### src/rtl/music_sched_pkg.sv
// rtl/music_sched_pkg.sv - shared state encoding, track IDs and default timing for music_sched
package music_sched_pkg;

    typedef enum logic [1:0] {
        ST_IDLE  = 2'd0,
        ST_START = 2'd1,
        ST_PLAY  = 2'd2,
        ST_GAP   = 2'd3
    } sched_state_e;

    localparam logic [1:0] TRK_WAKA  = 2'd0;
    localparam logic [1:0] TRK_GHOST = 2'd1;
    localparam logic [1:0] TRK_DEATH = 2'd2;
    localparam logic [1:0] TRK_INTRO = 2'd3;

    localparam int          DEF_GAP_CYCLES     = 4;
    localparam logic [27:0] DEF_TIMEOUT_CYCLES = 28'd250_000_000;

endpackage

### src/rtl/music_sched_prio_enc4.sv
// rtl/music_sched_prio_enc4.sv - combinational highest-set-bit encoder for four requesters
module prio_enc4 (
    input  logic [3:0] req_i,
    output logic [1:0] winner_o,
    output logic       any_o
);

    always_comb begin
        winner_o = 2'd0;
        if (req_i[3])      winner_o = 2'd3;
        else if (req_i[2]) winner_o = 2'd2;
        else if (req_i[1]) winner_o = 2'd1;
        any_o = |req_i;
    end

endmodule

### src/rtl/music_sched.sv
// rtl/music_sched.sv - priority scheduler that sequences track requests into the buzzer player
module music_sched
    import music_sched_pkg::*;
#(
    parameter int          NTRK           = 4,
    parameter int          GAP_CYCLES     = DEF_GAP_CYCLES,
    parameter logic [27:0] TIMEOUT_CYCLES = DEF_TIMEOUT_CYCLES
) (
    input  logic            clk,
    input  logic            rstn,
    input  logic [NTRK-1:0] req,
    input  logic            mute,
    input  logic            music_interrupt,
    output logic [1:0]      music_select,
    output logic            music_start,
    output logic            busy,
    output logic [NTRK-1:0] pending,
    output logic            done
);

    sched_state_e    state_q, state_d;
    logic [1:0]      sel_q, sel_d;
    logic            start_q, start_d;
    logic            done_q, done_d;
    logic [NTRK-1:0] pend_q, pend_d;
    logic [7:0]      gap_q, gap_d;
    logic [27:0]     play_q, play_d;

    logic [1:0]      winner;
    logic            any_pend;
    logic [NTRK-1:0] pend_set;
    logic            preempt;

    prio_enc4 u_prio (
        .req_i    (pend_q),
        .winner_o (winner),
        .any_o    (any_pend)
    );

    always_comb begin
        state_d  = state_q;
        sel_d    = sel_q;
        start_d  = 1'b0;
        done_d   = 1'b0;
        gap_d    = gap_q;
        play_d   = play_q;
        preempt  = 1'b0;
        pend_set = req & {NTRK{~mute}};

        // A request for the track already on the speaker coalesces into it.
        if (state_q == ST_START || state_q == ST_PLAY)
            pend_set[sel_q] = 1'b0;
        pend_d = pend_q | pend_set;

        for (int i = 0; i < NTRK; i++)
            if (pend_q[i] && (i > int'(sel_q)))
                preempt = 1'b1;

        case (state_q)
            ST_IDLE: begin
                if (mute) begin
                    pend_d = '0;
                end else if (any_pend) begin
                    sel_d          = winner;
                    pend_d[winner] = 1'b0;
                    state_d        = ST_START;
                end
            end
            ST_START: begin
                if (mute) begin
                    pend_d  = '0;
                    state_d = ST_IDLE;
                end else begin
                    start_d = 1'b1;
                    play_d  = '0;
                    state_d = ST_PLAY;
                end
            end
            ST_PLAY: begin
                start_d = 1'b1;
                play_d  = play_q + 28'd1;
                if (mute) begin
                    pend_d  = '0;
                    start_d = 1'b0;
                    gap_d   = '0;
                    state_d = ST_GAP;
                end else if (music_interrupt || play_q == TIMEOUT_CYCLES - 28'd1) begin
                    done_d  = 1'b1;
                    start_d = 1'b0;
                    gap_d   = '0;
                    state_d = ST_GAP;
                end else if (preempt) begin
                    start_d = 1'b0;
                    gap_d   = '0;
                    state_d = ST_GAP;
                end
            end
            ST_GAP: begin
                if (mute) begin
                    pend_d  = '0;
                    state_d = ST_IDLE;
                end else if (gap_q == 8'(GAP_CYCLES - 1)) begin
                    if (any_pend) begin
                        sel_d          = winner;
                        pend_d[winner] = 1'b0;
                        state_d        = ST_START;
                    end else begin
                        state_d = ST_IDLE;
                    end
                end else begin
                    gap_d = gap_q + 8'd1;
                end
            end
            default: state_d = ST_IDLE;
        endcase
    end

    always_ff @(posedge clk) begin
        if (!rstn) begin
            state_q <= ST_IDLE;
            sel_q   <= '0;
            start_q <= 1'b0;
            done_q  <= 1'b0;
            pend_q  <= '0;
            gap_q   <= '0;
            play_q  <= '0;
        end else begin
            state_q <= state_d;
            sel_q   <= sel_d;
            start_q <= start_d;
            done_q  <= done_d;
            pend_q  <= pend_d;
            gap_q   <= gap_d;
            play_q  <= play_d;
        end
    end

    assign music_select = sel_q;
    assign music_start  = start_q;
    assign done         = done_q;
    assign pending      = pend_q;
    assign busy         = (state_q != ST_IDLE);

endmodule

### config.mk
export PLATFORM = ihp-sg13g2
export DESIGN_NAME = music_sched
export DESIGN_NICKNAME = d
export VERILOG_FILES = /design/src/rtl/music_sched_pkg.sv /design/src/rtl/music_sched_prio_enc4.sv /design/src/rtl/music_sched.sv
export SDC_FILE = /design/constraint.sdc
export NUM_CORES = 1
export LEC_CHECK = 0
export BUFFER_PORTS_ARGS = -buffer_cell sg13g2_buf_1
export CAP_MARGIN = 15
export CORE_MARGIN = 20
export CORE_UTILIZATION = 60
export DETAILED_ROUTE_END_ITERATION = 10
export PLACE_DENSITY = 0.83
export SYNTH_ARGS = -nofsm -noshare
export SYNTH_HDL_FRONTEND = slang
export SYNTH_SLANG_ARGS = --single-unit
### constraint.sdc
create_clock -name clk -period 2.1 [get_ports clk]
set_input_delay 0.315 -clock clk [delete_from_list [all_inputs] [get_ports clk]]
set_output_delay 0.315 -clock clk [all_outputs]
set_load 0.005 [all_outputs]
==> results of run 1 <==
==> cells in the final DEF, fill, tap and decap left out <==
cell      count
buf_4         9
or3_1         2
nor2_2        1
mux2_1        5
or4_1         1
nand3b_1      1
nor2_1       31
and2_1       18
a22oi_1       3
xnor2_1       2
nand2_1      28
nor4_1        3
nand2b_1     14
and3_1        4
nand3_1      22
nor3_1        9
inv_1        16
buf_1        33
nor2b_1       9
nor4_2        5
xor2_1        2
a221oi_1      3
nand4_1       8
and4_1        4
a21oi_1      31
a21o_1        7
dfrbpq_1     46
o21ai_1      40
tiehi        46
or2_1         5
==> routing by layer <==
metal,up-vias,track usage [%],routed length (µm)
Metal3,67,9.44,3370
Metal1,1303,-,-
Metal4,0,0.0827,317
Metal2,1075,18.8,4460
Metal5,-,0,0
==> kinds of logic (layout without fill, tap and decap cells) <==
kind of cell | count (synthesis) | count (layout) | synth area share, %
AO/OA/AOI/OAI | 84 | 84 | 16.5
multiplexers | 5 | 5 | 1.85
flip-flops | 46 | 46 | 45.9
XOR/XNOR | 4 | 4 | 1.18
AND/OR/NAND/NOR | 165 | 165 | 31.1
buffers and inverters | 26 | 58 | 3.36
other | 1 | 46 | 0.148
==> final timing paths <==
check	depth (start not counted)	endpoint	start	slack [ns]
worst min register to register	2	pending[0]	pending[0]	0.31
worst max register to register	7	gap_q[6]	play_q[2]	0.29
worst min-delay path	3	pending[2]	req[2]	0.26
worst max-delay path	7	gap_q[6]	play_q[2]	0.29
==> through the flow <==
step	power, W	worst slack, ns	util [%]	hold WS, ns
floorplan	0.00132	0.619	-	0.274
finish	0.00170	0.289	70.5	0.261
global placement	0.00136	0.451	68.7	0.295
CTS	0.00171	0.306	70.5	0.249
detailed placement	0.00136	0.327	68.7	0.305
global route	0.00175	0.173	70.5	0.237
==> sequential cells by signal, indices dropped and copies added (netlist names) <==
name	count
done	1
gap_q	8
music_select	2
music_start	1
pending	4
play_q	28
state_q	2
==> power by group <==
part | switching [W] | internal, W
Sequential | 0.00000949 | 0.00120
Clock | 0.000187 | 0.000160
Combinational | 0.0000920 | 0.0000461
==> worst max-delay path: cells and delay by family (launching register included) <==
family / cells / cell delay, ns
AND/OR/NAND/NOR: 4 / 0.81
AO/OA/AOI/OAI: 2 / 0.49
flip-flops: 1 / 0.24
buffers and inverters: 1 / 0.15
==> cells in the mapped netlist (2+ instances only) <==
| cell type | number | area share [%] |
|---|---|---|
| nor2b_1 | 9 | 1.7 |
| nand3_1 | 22 | 4.1 |
| nor4_1 | 3 | 0.66 |
| a21o_1 | 7 | 1.8 |
| a221oi_1 | 3 | 0.89 |
| nand4_1 | 8 | 1.8 |
| nand2b_1 | 14 | 2.6 |
| dfrbpq_1 | 46 | 46 |
| o21ai_1 | 40 | 7.4 |
| a21oi_1 | 31 | 5.7 |
| and2_1 | 18 | 3.3 |
| buf_1 | 11 | 1.6 |
| nor4_2 | 5 | 2.2 |
| inv_1 | 14 | 1.6 |
| a22oi_1 | 3 | 0.66 |
| or3_1 | 2 | 0.52 |
| xor2_1 | 2 | 0.59 |
| mux2_1 | 5 | 1.8 |
| nor2_1 | 31 | 4.6 |
| nor3_1 | 9 | 1.7 |
| nand2_1 | 28 | 4.1 |
| or2_1 | 5 | 0.92 |
| xnor2_1 | 2 | 0.59 |
| and4_1 | 4 | 1.2 |
| and3_1 | 4 | 1.0 |
==> cell type report <==
type	count	area (µm²)
Inverter	14	76.2
Timing Repair Buffer	33	240
Multi-Input combinational cell	258	2490
Fill cell	400	2320
Clock buffer	9	131
Clock inverter	2	10.9
Sequential cell	46	2250
Tie cell	46	334
==> impl_metrics.csv, run 1 <==
group,metric,value,unit
drt,dr.pass1.iters,4,
power_and_ir_drop,powerDensity,307,nW/µm²
drt,wl_per_cell,20.0,µm
setup_path,worst_setup_path_start_kind,"flop",
floorplan,initial_utilization,62.6,%
yosys,synth_seq_area_share,45.9,%
timing,clock.fmax,552,MHz
floorplan,rows,23,
global_route,groute.usage.overall,6.77,%
power_and_ir_drop,leakage,161,nW
cells_and_area,instances_no_fill,408,
drt,wl,8150,µm
floorplan,fp.dieH,130,µm
setup_path,critPathMaxStageDelay,0.39,ns
cells_and_area,syn2layout_area_growth,12.6,%
timing,fin_crit,1.81,ns
power_and_ir_drop,ir_worst_vdd,0.00407,V
floorplan,die_x,130,µm
timing,fin_skew,0.00722,ns
timing,fin_crit_sh,86.2,%
setup_path,end_kind,"flop",
timing,slew_headroom,82.6,%
timing,maxSlewViolCount,0,
yosys,yosys_warnings,1,
cells_and_area,design_area,5530,µm²
floorplan,ios,17,
floorplan,taps,0,
timing,tightest_slew,0.436,ns
job,cap_violations,0,
global_route,gr-total-overflow,0,
clock_network,root_buffer,"buf_4",
floorplan,core_area,7850,µm²
placement,portBuffers,16,
drt,drcViolationCount,0,
cells_and_area,n_antenna_cell,0,
yosys,synth-main-ff-cell,"dfrbpq_1",
clock_network,clkTransAtPathRegs,0.05,ns
placement,post_dp_cell_area,5390,µm²
floorplan,die-area,17000,µm²
clock_network,postCtsResizedCells,0,
clock_network,cts_buffer_depth,2,
setup_path,cp.arrival,1.91,ns
cells_and_area,drive_gt1_share,3.68,%
clock_network,clock-sinks,46,
outcome,status,"finished, final reports clean",
clock_network,cts_tree,"built",
clock_network,cts_max_level,3,
yosys,ys_types,30,
cells_and_area,nets,416,
yosys,synthCells,331,
placement,hpwl,6210,µm
drt,drtIter0Drc,138,
min_path,hp-class,"in2reg",
clock_network,post_cts.repair.setup_buffers,0,
timing,rsz0062_at_grt,"false",
yosys,syn_avg_cell_area,14.8,µm²
drt,ant_nets,0,
timing,setup_viol,0,
yosys,ys_ff_latch,46,
setup_path,cp_common_cell,"nand4_1",
drt,via_per_inst,5.99,
global_route,grt_pass1_vias,2349,
global_route,grt_max_degree,9,
clock_network,cts_made_buffers,9,
clock_network,cts_hold_buf,0,
setup_path,path_class,"reg2reg",
global_route,antenna_found_initial,0,
timing,setup_tns,0,ns
setup_path,critPathMaxFanout,6,
setup_path,cp_cell_sequence,"nand4_1 -> nor2_2 -> nand4_1 -> buf_1 -> a221oi_1 -> nand3_1 -> a21oi_1",
setup_path,slowest_stage,"a221oi_1",
setup_path,required,2.20,ns
timing,drv_fanout,0,
timing,hold_viol,0,
placement,dp_cells,397,
yosys,syn-cell-area,4910,µm²
placement,place.gp.congestion,0.514,
global_route,grt_pass1_wl,13400,µm
drt,dr_total_vias,2445,
clock_network,clock_latency,0.23,ns
Note: power is estimated with default switching activity, not from simulation.
==> run 2: changes to the inputs <==
- CORE_ASPECT_RATIO: unset -> 2
==> run 2 against run 1 <==
Compared with the run above:
- total power grew 0.27%
- global-route usage grew 0.85 points
- largest cell class unchanged
- via count grew 3.3%
- hold slack gained 0.015 ns
- sequential cell count is the same
- worst setup slack gained 0.052 ns
- clock-buffer cell count is the same
- fmax grew 2.9%
- non-clock buffer count is the same
- critical endpoint is now gap_q[1]
- highest routed layer unchanged
==> impl_metrics.csv, run 2 (same netlist as run 1, synthesis figures left out) <==
group,metric,value,unit
outcome,status,"finished, final reports clean",
global_route,gr-total-overflow,0,
timing,fin_crit_sh,83.8,%
clock_network,postCtsResizedCells,0,
clock_network,post_cts.repair.setup_buffers,0,
clock_network,clock_latency,0.23,ns
cells_and_area,design_area,5530,µm²
power_and_ir_drop,powerDensity,308,nW/µm²
job,cap_violations,0,
setup_path,required,2.21,ns
drt,via_per_inst,6.19,
timing,fin_skew,0.00353,ns
cells_and_area,multi_input_area,2490,µm²
timing,slew_headroom,81.0,%
timing,clock.fmax,568,MHz
cells_and_area,nets,416,
timing,tightest_slew,0.477,ns
floorplan,taps,0,
clock_network,clock-sinks,46,
clock_network,cts_tree,"built",
timing,drv_fanout,0,
min_path,hp-class,"in2reg",
drt,drt-metal2-wl,5220,µm
drt,ant_nets,0,
global_route,groute.usage.overall,7.62,%
drt,wl,8870,µm
drt,metal4WireLength,630,µm
cells_and_area,n_antenna_cell,0,
floorplan,fp.dieH,168,µm
power_and_ir_drop,ir_worst_vdd,0.00443,V
cells_and_area,seq_area,2250,µm²
cells_and_area,regMostFlops,"play_q",
clock_network,cts_hold_buf,0,
drt,drtIter0Drc,207,
power_and_ir_drop,leakage,161,nW
placement,portBuffers,16,
clock_network,cts_max_level,3,
drt,dr.pass1.iters,4,
drt,dr_total_vias,2525,
clock_network,cts_buffer_depth,2,
timing,hold_viol,0,
clock_network,clkTransAtPathRegs,0.04,ns
cells_and_area,drive_gt1_share,3.68,%
timing,maxSlewViolCount,0,
global_route,grt_pass1_vias,2354,
floorplan,core_area,7900,µm²
clock_network,root_buffer,"buf_4",
global_route,grt_pass1_wl,14500,µm
cells_and_area,fill_cells,426,
drt,wl_per_cell,21.7,µm
cells_and_area,largest_register_ffs,28,
floorplan,initial_utilization,62.1,%
placement,post_dp_cell_area,5390,µm²
placement,post-place-ws,0.353,ns
floorplan,rows,33,
clock_network,cts_made_buffers,9,
global_route,grt_max_degree,9,
setup_path,critPathMaxFanout,5,
cells_and_area,syn2layout_area_growth,12.6,%
cells_and_area,final_cell_mix,"dfrbpq_1, tiehi, o21ai_1",
timing,fin_crit,1.76,ns
setup_path,path_class,"reg2reg",
placement,place.gp.congestion,0.494,
placement,hpwl,7060,µm
floorplan,die-area,17500,µm²
timing,setup_slack,0.341,ns
setup_path,rrSetupSlack,0.34,ns
floorplan,die_x,104,µm
drt,drcViolationCount,0,
drt,dr_wl_metal3,3010,µm
floorplan,ios,17,
timing,setup_viol,0,
timing,setup_tns,0,ns
setup_path,end_kind,"flop",
global_route,antenna_found_initial,0,
timing,rsz0062_at_grt,"false",
setup_path,cp.arrival,1.87,ns
setup_path,worst_setup_path_start_kind,"flop",
## run 2: cell counts in the layout (fill, tap and decap cells not counted)
Identical to the previous run, type by type.
## run 2: worst paths after layout
kind,startpoint,to,cells after the start
max reg2reg,play_q[2],gap_q[1],6
min,req[0],pending[0],3
min reg2reg,play_q[18],play_q[18],2
max,play_q[2],gap_q[1],6
## run 2: cell type report
type	instances	area share, %
Multi-Input combinational cell	258	44.9
Sequential cell	46	40.7
Tie cell	46	6.04
Timing Repair Buffer	33	4.33
Clock buffer	9	2.36
Inverter	14	1.38
Clock inverter	2	0.197
## run 2: critical path, stage by stage (launching register included)
cell and delay [ns]:
dfrbpq_1 0.23, nand4_1 0.30, nor2_2 0.14, nand4_1 0.17, a221oi_1 0.44, mux2_1 0.20, and4_1 0.16
## run 2: metal layers
layer | vias to the layer above | GRT usage (%) | share of wire, %
Metal5 | - | 0 | 0
Metal3 | 115 | 9.08 | 34
Metal2 | 1104 | 23.2 | 59
Metal1 | 1306 | - | -
Metal4 | 0 | 0.0557 | 7.1
## run 2: where the power goes
| part | switching [W] | internal [W] |
|---|---|---|
| Combinational | 0.0000963 | 0.0000462 |
| Clock | 0.000186 | 0.000160 |
| Sequential | 0.0000106 | 0.00120 |
| Total | 0.000293 | 0.00141 |
## run 2: stage by stage
step                      total power, W  utilization, %  hold WS, ns  cells
final                            0.00170            70.0        0.277    408
after detailed placement         0.00137            68.2        0.308    397
after floorplan                  0.00132               -        0.274    376
after global routing             0.00176            70.0        0.271    408
after global placement           0.00136            68.2        0.293    397
after CTS                        0.00171            70.0        0.269    408
==> run 3: changes to the inputs <==
- CORE_UTILIZATION: 60 -> 55
- PLACE_DENSITY: 0.83 -> 0.8
- clock period: 2.1 -> 1.5 ns (I/O delays scaled with it)
==> run 3 against run 2 <==
Compared with the run above:
- wire length is 7.3% higher
- worst setup slack worse by 0.26 ns
- clock skew is 0.0012 ns higher
- total power up 41%
- die area increased by 6.2%
- global-route usage shrank 0.21 points
- first-iteration DRC count down 19%
- sequential cell count unchanged
- critical path type unchanged
- highest routed layer unchanged
==> impl_metrics.csv, run 3 (same netlist as run 1, synthesis figures left out) <==
group,metric,value,unit
timing,holdWs,0.183,ns
timing,maxSlewViolCount,0,
power_and_ir_drop,seq_power_share,70.7,%
drt,ant_nets,0,
clock_network,clock_latency,0.23,ns
drt,wl,9510,µm
placement,place.gp.congestion,0.490,
floorplan,taps,0,
timing,setup_viol,0,
power_and_ir_drop,switching_share,17.5,%
drt,drtIter0Drc,168,
placement,dp_cells,425,
power_and_ir_drop,power_switching,0.000418,W
cells_and_area,multi_input_area,2520,µm²
power_and_ir_drop,p_clk_share,20.6,%
setup_path,required,1.61,ns
cells_and_area,drive_gt1_share,6.77,%
outcome,status,"finished, final reports clean",
min_path,hp-class,"in2reg",
setup_path,path_class,"reg2reg",
timing,hold_viol,0,
placement,portBuffers,16,
timing,slew_headroom,90.0,%
drt,dr.pass1.iters,4,
floorplan,die-area,18500,µm²
timing,fin_skew,0.00474,ns
drt,via_per_inst,5.99,
floorplan,initial_utilization,57.7,%
drt,wl_per_cell,21.5,µm
timing,fin_crit_sh,94.9,%
power_and_ir_drop,finalPower,0.00239,W
global_route,grt_pass1_vias,2428,
cells_and_area,post-route-util,68.5,%
global_route,use_metal3,8.18,%
setup_path,end_kind,"flop",
drt,drcViolationCount,0,
cells_and_area,final_cell_mix,"buf_1, tiehi, o21ai_1",
power_and_ir_drop,internal-power,0.00198,W
global_route,metal4_usage,0.911,%
clock_network,clock-sinks,46,
cells_and_area,fill_cells,429,
power_and_ir_drop,combPwrFrac,8.7,%
clock_network,cts_buffer_depth,2,
timing,tightest_slew,0.250,ns
global_route,grt_use_metal2,22.1,%
power_and_ir_drop,leakage,189,nW
cells_and_area,layout.cells.most_common,"buf_1",
setup_path,worst_setup_path_start_kind,"flop",
setup_path,critPathMaxFanout,5,
setup_path,cp_common_cell,"buf_2",
clock_network,cts_max_level,3,
cells_and_area,seq_area,2270,µm²
global_route,grt_pass1_wl,15000,µm
job,cap_violations,0,
global_route,gr-total-overflow,0,
global_route,antenna_found_initial,0,
clock_network,cts_made_buffers,9,
power_and_ir_drop,powerDensity,410,nW/µm²
clock_network,cts_tree,"built",
floorplan,fp.dieH,174,µm
global_route,grt_max_degree,9,
floorplan,die_x,107,µm
cells_and_area,largest_register_ffs,28,
timing,setup_tns,0,ns
global_route,groute.usage.overall,7.41,%
cells_and_area,n_antenna_cell,0,
power_and_ir_drop,ir_worst_vdd,0.00417,V
setup_path,slowest_stage,"dfrbpq_1",
cells_and_area,instances_no_fill,443,
clock_network,root_buffer,"buf_4",
timing,drv_fanout,0,
global_route,busiest_layer,"Metal2",
cells_and_area,regMostFlops,"play_q",
floorplan,rows,34,
setup_path,cp_cell_sequence,"or3_1 -> nor4_2 -> nand4_1 -> buf_2 -> a221oi_1 -> buf_2 -> mux2_1 -> and4_1",
timing,clock.fmax,702,MHz
timing,fin_crit,1.42,ns
floorplan,ios,17,
placement,hpwl,7370,µm
setup_path,critPathMaxStageDelay,0.19,ns
floorplan,core_area,8510,µm²
setup_path,rrSetupSlack,0.08,ns
setup_path,cp.arrival,1.53,ns
cells_and_area,syn2layout_area_growth,18.8,%
cells_and_area,nets,451,
clock_network,clkTransAtPathRegs,0.05,ns
drt,dr_total_vias,2655,
## run 3: changes by cell type in the layout (fill, tap and decap cells not counted), sizes merged
cell,before,now
buf,42,77
## run 3: metal layers
metal | wire length [µm] | vias up
Metal2 | 5500 | 1132
Metal5 | 0 | -
Metal4 | 1050 | 0
Metal1 | - | 1378
Metal3 | 2970 | 145
## run 3: worst paths after layout
| check | from | end | depth (start not counted) |
|---|---|---|---|
| setup reg to reg | play_q[19] | gap_q[1] | 8 |
| hold reg to reg | play_q[3] | play_q[3] | 1 |
| hold / removal | req[0] | pending[0] | 3 |
| setup / recovery | play_q[19] | gap_q[1] | 8 |
## run 3: critical path: cells and delay by family, from the launching register on
family / cells / cell delay (ns)
muxes: 1 / 0.11
AOI/OAI and AO/OA: 1 / 0.15
buffers and inverters: 2 / 0.27
DFF: 1 / 0.19
and+or+nand+nor: 4 / 0.59
## run 3: area by class of cell
cell class                      instances  area share (%)
Multi-Input combinational cell        258            43.1
Sequential cell                        46            38.8
Timing Repair Buffer                   68            8.58
Tie cell                               46            5.72
Clock buffer                            9            2.24
Inverter                               14            1.31
Clock inverter                          2           0.187
## run 3: repair_timing
action                     CTS  global route
setup buffers                1             6
resized for setup            1            11
hold buffers                 0             0
pin swaps                    1             6
setup endpoints to repair    4             9
## run 3: power by group through the flow
stage	Clock, W	Combinational, W	Sequential [W]
after global routing	0.000559	0.000232	0.00169
final	0.000493	0.000208	0.00169
after CTS	0.000514	0.000202	0.00169
after floorplan	0	0.000137	0.00171
after detailed placement	0	0.000201	0.00171
after global placement	0	0.000197	0.00171
## run 3: stage by stage
stage	instance area, µm²	worst slack (ns)
CTS	5760	0.0136
floorplan	5240	0.0191
global placement	5590	0.00675
finish	5840	0.0762
detailed placement	5590	-0.0222
global route	5840	-0.000423
